==> src/rtl/weight_loader_pkg.sv <==
// Shared types and helpers for the double-buffered weight loader.
package weight_loader_pkg;

  localparam int DEF_ELEM_WIDTH = 8;
  localparam int DEF_MAX_R      = 5;
  localparam int DEF_MAX_S      = 5;
  localparam int DEF_ROW_W      = DEF_MAX_S * DEF_ELEM_WIDTH;

  typedef enum logic {
    IDLE = 1'b0,
    LOAD = 1'b1
  } state_t;

  typedef logic [DEF_ROW_W-1:0] row_t;

  // A filter dimension is usable when it is non-zero and fits in the bank.
  function automatic logic dim_in_range(input logic [3:0] dim, input int unsigned max_dim);
    return (dim != 4'd0) && (32'(dim) <= max_dim);
  endfunction

endpackage

==> src/rtl/weight_pingpong_loader_fifo.sv <==
// First-word-fall-through FIFO with a synchronous flush; RD_DATA shows the head word whenever EMPTY is low.
module fifo #(
  parameter int WIDTH = 32,
  parameter int DEPTH = 16
) (
  input  logic             CLK,
  input  logic             RESETN,
  input  logic             FLUSH,
  input  logic             WR_EN,
  input  logic [WIDTH-1:0] WR_DATA,
  input  logic             RD_EN,
  output logic [WIDTH-1:0] RD_DATA,
  output logic             FULL,
  output logic             EMPTY
);

  localparam int AW = $clog2(DEPTH);

  logic [AW:0]      wr_ptr;
  logic [AW:0]      rd_ptr;
  logic [WIDTH-1:0] mem [DEPTH];
  logic             do_wr;
  logic             do_rd;

  assign EMPTY   = (wr_ptr == rd_ptr);
  assign FULL    = (wr_ptr[AW] != rd_ptr[AW]) && (wr_ptr[AW-1:0] == rd_ptr[AW-1:0]);
  assign do_wr   = WR_EN & ~FULL & ~FLUSH;
  assign do_rd   = RD_EN & ~EMPTY & ~FLUSH;
  assign RD_DATA = mem[rd_ptr[AW-1:0]];

  // Pointers carry one wrap bit so full and empty can be told apart; flush wins over push/pop.
  always_ff @(posedge CLK or negedge RESETN) begin
    if (!RESETN) begin
      wr_ptr <= '0;
      rd_ptr <= '0;
    end else if (FLUSH) begin
      wr_ptr <= '0;
      rd_ptr <= '0;
    end else begin
      if (do_wr) wr_ptr <= wr_ptr + 1'b1;
      if (do_rd) rd_ptr <= rd_ptr + 1'b1;
    end
  end

  // Storage array; contents need no reset because EMPTY guards every read.
  always_ff @(posedge CLK) begin
    if (do_wr) mem[wr_ptr[AW-1:0]] <= WR_DATA;
  end

endmodule

==> src/rtl/weight_pingpong_loader.sv <==
// Double-buffered weight loader: fills the shadow bank from a FIFO while the MAC array reads the active bank.
module weight_pingpong_loader
  import weight_loader_pkg::*;
#(
  parameter int INPUT_WIDTH = 32,
  parameter int ELEM_WIDTH  = DEF_ELEM_WIDTH,
  parameter int MAX_R       = DEF_MAX_R,
  parameter int MAX_S       = DEF_MAX_S,
  parameter int FIFO_DEPTH  = 16
) (
  input  logic                           CLK,
  input  logic                           RESETN,
  input  logic                           CLEAR,
  input  logic                           FIFO_WR_CMD,
  input  logic [INPUT_WIDTH-1:0]         FIFO_WR_DATA,
  output logic                           FIFO_FULL,
  output logic                           FIFO_EMPTY,
  input  logic [3:0]                     PARAM_R,
  input  logic [3:0]                     PARAM_S,
  input  logic                           LOAD_START,
  input  logic                           SWAP,
  output logic                           LOAD_BUSY,
  output logic                           LOAD_ERR,
  output logic                           SHADOW_READY,
  output logic                           ACTIVE_VALID,
  output logic                           ACTIVE_BANK,
  output logic [3:0]                     ACTIVE_R,
  output logic [3:0]                     ACTIVE_S,
  output logic [MAX_R*MAX_S*ELEM_WIDTH-1:0] WS_RD_DATA
);

  localparam int ROW_W = MAX_S * ELEM_WIDTH;
  localparam int RW    = (MAX_R > 1) ? $clog2(MAX_R) : 1;
  localparam int CW    = (MAX_S > 1) ? $clog2(MAX_S) : 1;

  state_t                  state;
  state_t                  state_next;
  logic                    load_start_q;
  logic                    load_req;
  logic                    swap_take;
  logic                    load_accept;
  logic                    load_reject;
  logic                    pop;
  logic                    last_write;
  logic                    shadow_sel;
  logic                    shadow_ready_q;
  logic                    active_bank_q;
  logic                    active_valid_q;
  logic                    load_err_q;
  logic [3:0]              active_r_q;
  logic [3:0]              active_s_q;
  logic [3:0]              r_lat;
  logic [3:0]              s_lat;
  logic [RW-1:0]           row_cnt;
  logic [CW-1:0]           col_cnt;
  logic                    col_last;
  logic                    row_last;
  logic [INPUT_WIDTH-1:0]  fifo_rd_data;
  logic                    fifo_empty;
  logic [ROW_W-1:0]        bank [2][MAX_R];

  fifo #(
    .WIDTH (INPUT_WIDTH),
    .DEPTH (FIFO_DEPTH)
  ) u_fifo (
    .CLK     (CLK),
    .RESETN  (RESETN),
    .FLUSH   (CLEAR),
    .WR_EN   (FIFO_WR_CMD),
    .WR_DATA (FIFO_WR_DATA),
    .RD_EN   (pop),
    .RD_DATA (fifo_rd_data),
    .FULL    (FIFO_FULL),
    .EMPTY   (fifo_empty)
  );

  assign FIFO_EMPTY   = fifo_empty;
  assign LOAD_BUSY    = (state == LOAD);
  assign LOAD_ERR     = load_err_q;
  assign SHADOW_READY = shadow_ready_q;
  assign ACTIVE_VALID = active_valid_q;
  assign ACTIVE_BANK  = active_bank_q;
  assign ACTIVE_R     = active_r_q;
  assign ACTIVE_S     = active_s_q;
  assign col_last     = (4'(col_cnt) == s_lat - 4'd1);
  assign row_last     = (4'(row_cnt) == r_lat - 4'd1);

  // State register.
  always_ff @(posedge CLK or negedge RESETN) begin
    if (!RESETN) state <= IDLE;
    else         state <= state_next;
  end

  // Next state and per-cycle controls; a same-cycle swap is applied before judging a load request.
  always_comb begin
    state_next  = state;
    load_accept = 1'b0;
    load_reject = 1'b0;
    pop         = 1'b0;
    last_write  = 1'b0;
    load_req    = LOAD_START & ~load_start_q;
    swap_take   = SWAP & shadow_ready_q;
    shadow_sel  = swap_take ? active_bank_q : ~active_bank_q;
    case (state)
      IDLE: begin
        if (!CLEAR && load_req) begin
          if (!(shadow_ready_q && !swap_take) &&
              dim_in_range(PARAM_R, MAX_R) && dim_in_range(PARAM_S, MAX_S)) begin
            load_accept = 1'b1;
            state_next  = LOAD;
          end else begin
            load_reject = 1'b1;
          end
        end
      end
      LOAD: begin
        if (CLEAR) begin
          state_next = IDLE;
        end else begin
          load_reject = load_req;
          if (!fifo_empty) begin
            pop = 1'b1;
            if (row_last && col_last) begin
              last_write = 1'b1;
              state_next = IDLE;
            end
          end
        end
      end
      default: state_next = IDLE;
    endcase
  end

  // Edge detect, error pulse, swap bookkeeping, latched dimensions and the write cursor.
  always_ff @(posedge CLK or negedge RESETN) begin
    if (!RESETN) begin
      load_start_q   <= 1'b0;
      load_err_q     <= 1'b0;
      shadow_ready_q <= 1'b0;
      active_bank_q  <= 1'b0;
      active_valid_q <= 1'b0;
      active_r_q     <= '0;
      active_s_q     <= '0;
      r_lat          <= '0;
      s_lat          <= '0;
      row_cnt        <= '0;
      col_cnt        <= '0;
    end else begin
      load_start_q <= LOAD_START;
      load_err_q   <= load_reject;
      if (swap_take) begin
        active_bank_q  <= ~active_bank_q;
        active_r_q     <= r_lat;
        active_s_q     <= s_lat;
        active_valid_q <= 1'b1;
      end
      if (CLEAR || swap_take) shadow_ready_q <= 1'b0;
      else if (last_write)    shadow_ready_q <= 1'b1;
      if (load_accept) begin
        r_lat   <= PARAM_R;
        s_lat   <= PARAM_S;
        row_cnt <= '0;
        col_cnt <= '0;
      end else if (pop) begin
        if (col_last) begin
          col_cnt <= '0;
          row_cnt <= row_cnt + 1'b1;
        end else begin
          col_cnt <= col_cnt + 1'b1;
        end
      end
    end
  end

  // Bank storage: the shadow bank is cleared when a load starts, then filled one weight per pop.
  always_ff @(posedge CLK or negedge RESETN) begin
    if (!RESETN) begin
      for (int b = 0; b < 2; b++)
        for (int r = 0; r < MAX_R; r++)
          bank[b][r] <= '0;
    end else if (load_accept) begin
      for (int r = 0; r < MAX_R; r++)
        bank[shadow_sel][r] <= '0;
    end else if (pop) begin
      bank[~active_bank_q][row_cnt][int'(col_cnt)*ELEM_WIDTH +: ELEM_WIDTH] <= fifo_rd_data[ELEM_WIDTH-1:0];
    end
  end

  // Present the active bank as one flat word, row 0 in the least significant slot.
  always_comb begin
    WS_RD_DATA = '0;
    for (int r = 0; r < MAX_R; r++)
      WS_RD_DATA[r*ROW_W +: ROW_W] = bank[active_bank_q][r];
  end

endmodule

==> config.mk <==
export PLATFORM = ihp-sg13g2
export DESIGN_NAME = weight_pingpong_loader
export DESIGN_NICKNAME = d
export VERILOG_FILES = /design/src/rtl/weight_loader_pkg.sv /design/src/rtl/weight_pingpong_loader_fifo.sv /design/src/rtl/weight_pingpong_loader.sv
export SDC_FILE = /design/constraint.sdc
export NUM_CORES = 1
export LEC_CHECK = 0
export ABC_CLOCK_PERIOD_IN_PS = 1950
export BUFFER_PORTS_ARGS = -buffer_cell sg13g2_buf_2
export CORE_UTILIZATION = 35
export CTS_CLUSTER_DIAMETER = 150
export DETAILED_ROUTE_END_ITERATION = 16
export GPL_TIMING_DRIVEN = 0
export PLACE_DENSITY = 0.56
export SYNTH_ARGS = -nofsm -noshare
export SYNTH_HDL_FRONTEND = slang
export SYNTH_SLANG_ARGS = --single-unit
==> constraint.sdc <==
create_clock -name CLK -period 1.95 [get_ports CLK]
set_clock_uncertainty 0.1 [all_clocks]
set_input_delay 0.195 -clock CLK [delete_from_list [all_inputs] [get_ports CLK]]
set_output_delay 0.195 -clock CLK [all_outputs]
set_load 0.01 [all_outputs]
==> run_results.csv <==
group,metric,value,unit
grt,use_metal4,0.00378,
clocking,numCtsBuffers,89,
floorplan,nWellTaps,0,
grt,grtUsagemetal3,0.156,
clocking,clk_latency,0.36,ns
floorplan,die_h,417,um
route,vias,21545,
timing,drv_fanout,1,
final_layout,area_delta_synth_final,21.8,%
power_and_ir_drop,p_per_area,471,nW/um2
timing,post-route-period-util,0.987,
place,dp_hpwl,106,mm
setup_path,cp_cell_sequence,"buf_16 > buf_8 > buf_4 > buf_16 > mux4_1 > mux2_1 > buf_2 > a22oi_1 > buf_4 > buf_4 > o21ai_1",
route,drc_errors,0,
place,postPlaceCellArea,55900,um2
setup_path,critPathCaptureType,"register",
timing,rsz0062_at_grt,"true",
place,place_congestion,0.459,
final_layout,drive_above_1_share,0.245,
synth,postSynthAreaPerCell,21.3,um2
setup_path,cp-start-kind,"register",
synth,synthFlopType,"dfrbpq_1",
timing,setup_tns,0,ns
timing,slew_headroom,0.884,
timing,period_minus_slack,1.92,ns
setup_path,critical-path-slowest-cell,"mux4_1",
floorplan,ios,261,
setup_path,criticalPathCategory,"register to register",
route,viasPerCell,6.86,
floorplan,initial_core_util,0.355,
status,violations,"max-fanout violations",
synth,yosys_register_bits,566,
setup_path,crit_top_cell,"buf_4",
synth,ys_top_cells_by_count,"dfrbpq_1, mux2_1, nand3_1",
timing,worstMarginPinSlew,0.292,ns
setup_path,r2r_cells,11,
route,firstDrtPassIters,5,
timing,max_freq,0.520,GHz
setup_path,critPathMaxStageDelay,0.22,ns
floorplan,die_w,417,um
setup_path,cp_num_buf_inv,7,
final_layout,diodes,0,
grt,gr-usage-metal2,0.241,
synth,yosys.area.top_type,"dfrbpq_1",
timing,hold_slack,0.0683,ns
setup_path,path_depth,11,
synth,yosysSeqAreaShare,0.542,
place,portBuffers,227,
grt,globalRoute.busiestLayer,"Metal2",
route,drtIter0Drc,1463,
setup_path,crit_required,2.08,ns
grt,grt_pass1_vias,22268,
clocking,cts.sinks,566,
grt,grt_antenna_before_repair,0,
synth,synth_area_leaders,"dfrbpq_1, mux2_1, nand3_1",
synth,postSynthCellCount,2403,
status,status,"finished with violations",
timing,timing.final.hold_violations,0,
clocking,cts.clk_slew.worst_paths,0.02,ns
power_and_ir_drop,p_leak,5.62,uW
timing,final_max_slew_viol_count,0,
synth,syn_area,51200,um2
power_and_ir_drop,power,29400,uW
timing,setup_viol,0,
place,pre_cts_ws,-1.06,ns
setup_path,path_delay_family,"buffers and inverters",
grt,grtUsageTotal,0.0985,
synth,ys_warn_count,1,
clocking,cts_buffer_depth,3,
floorplan,core,144000,um2
final_layout,final_cell_area,62300,um2
route,wl_per_cell,43.2,um
route,routed_wirelength,136,mm
setup_path,critPathMaxFanout,8,
setup_path,arrival,2.05,ns
grt,grt_max_degree,17,
timing,setup_ws,0.0260,ns
final_layout,layout.nets,3177,
floorplan,die_area,174000,um2
route,ant_nets,0,
synth,ys_types,33,
synth,yosysMostFrequentCell,"dfrbpq_1",
floorplan,rows,100,
clocking,cts_tree,"done",
min_path,hold_class,"primary input to register",
grt,overflow,0,
clocking,htreeDepth,4,
min_path,min_path_cells,2,
power_and_ir_drop,vdd_drop_max,21.0,mV
synth,yosysTopAreaCellShare,0.542,
grt,grt_pass1_wl,191,mm
clocking,cts-root-buf,"buf_16",
flow_run,maxCapViolCount,0,
-- flip-flops by register name, summed over array words and instances, names as in the netlist --
name and count:
u_fifo.mem 128, LOAD_ERR 1, ACTIVE_BANK 1, r_lat 4
SHADOW_READY 1, ACTIVE_VALID 1, ACTIVE_R 4, u_fifo.wr_ptr 5
LOAD_BUSY 1, col_cnt 3, u_fifo.rd_ptr 5, bank 400
s_lat 4, row_cnt 3, ACTIVE_S 4, load_start_q 1
-- cells in the final DEF, fill, tap and decap left out, types with 30 or more instances in the layout --
master	count
a21oi_1	30
and2_1	80
buf_1	177
buf_16	123
buf_2	379
buf_4	122
buf_8	117
dfrbpq_1	563
mux2_1	408
mux4_1	32
nand2_1	31
nand3_1	405
nor2_1	31
o21ai_1	363
tiehi	128
-- worst paths after layout --
kind                                       start                end  slack (ns)
worst max-delay path            u_fifo.rd_ptr[0]          bank[385]        0.03
worst min-delay path             FIFO_WR_DATA[1]  u_fifo.mem[15][1]        0.07
worst max register to register  u_fifo.rd_ptr[0]          bank[385]        0.03
worst min register to register         bank[383]          bank[383]        0.18
max in group asynchronous                 RESETN          bank[153]        0.51
min in group asynchronous                 RESETN          bank[380]        0.41
-- stage by stage --
step           instances  utilization
2_1_floorplan       2530            -
3_3_place_gp        2757        0.375
3_5_place_dp        3001        0.388
4_1_cts             3121        0.425
5_1_grt             3139        0.432
6_report            3139        0.432
-- metal layers --
layer | wire (um) | share of wire
Metal5 | 276 | 0.0020
Metal4 | 5060 | 0.037
Metal3 | 59100 | 0.44
Metal2 | 71200 | 0.52
-- final cells by class --
class	count	area, um2
Fill cell	8314	81900
Sequential cell	566	27700
Multi-Input combinational cell	1504	18600
Timing Repair Buffer	512	5360
Buffer	319	5210
Clock buffer	98	4450
Tie cell	128	929
Inverter	11	59.9
Clock inverter	1	10.9
-- cells by family after synthesis --
kind of cell,synth area share
multiplexers,0.170
other,0.000142
flip-flops,0.542
XOR/XNOR,0.00539
AO/OA/AOI/OAI,0.0809
AND/OR/NAND/NOR,0.106
buffers and inverters,0.0962
-- what timing repair did --
item	in CTS	in global routing
pin swaps	9	12
endpoints found under the setup margin	721	563
resized for setup	198	147
setup buffers	12	18
hold buffers	10	1
hold endpoints to repair	8	1
-- power by group --
part           internal (uW)  switching (uW)
combinational            924            1190
clock                   7300            3720
sequential             16100             103
total                  24400            5010
No activity file was read; power rests on OpenSTA's default activity.
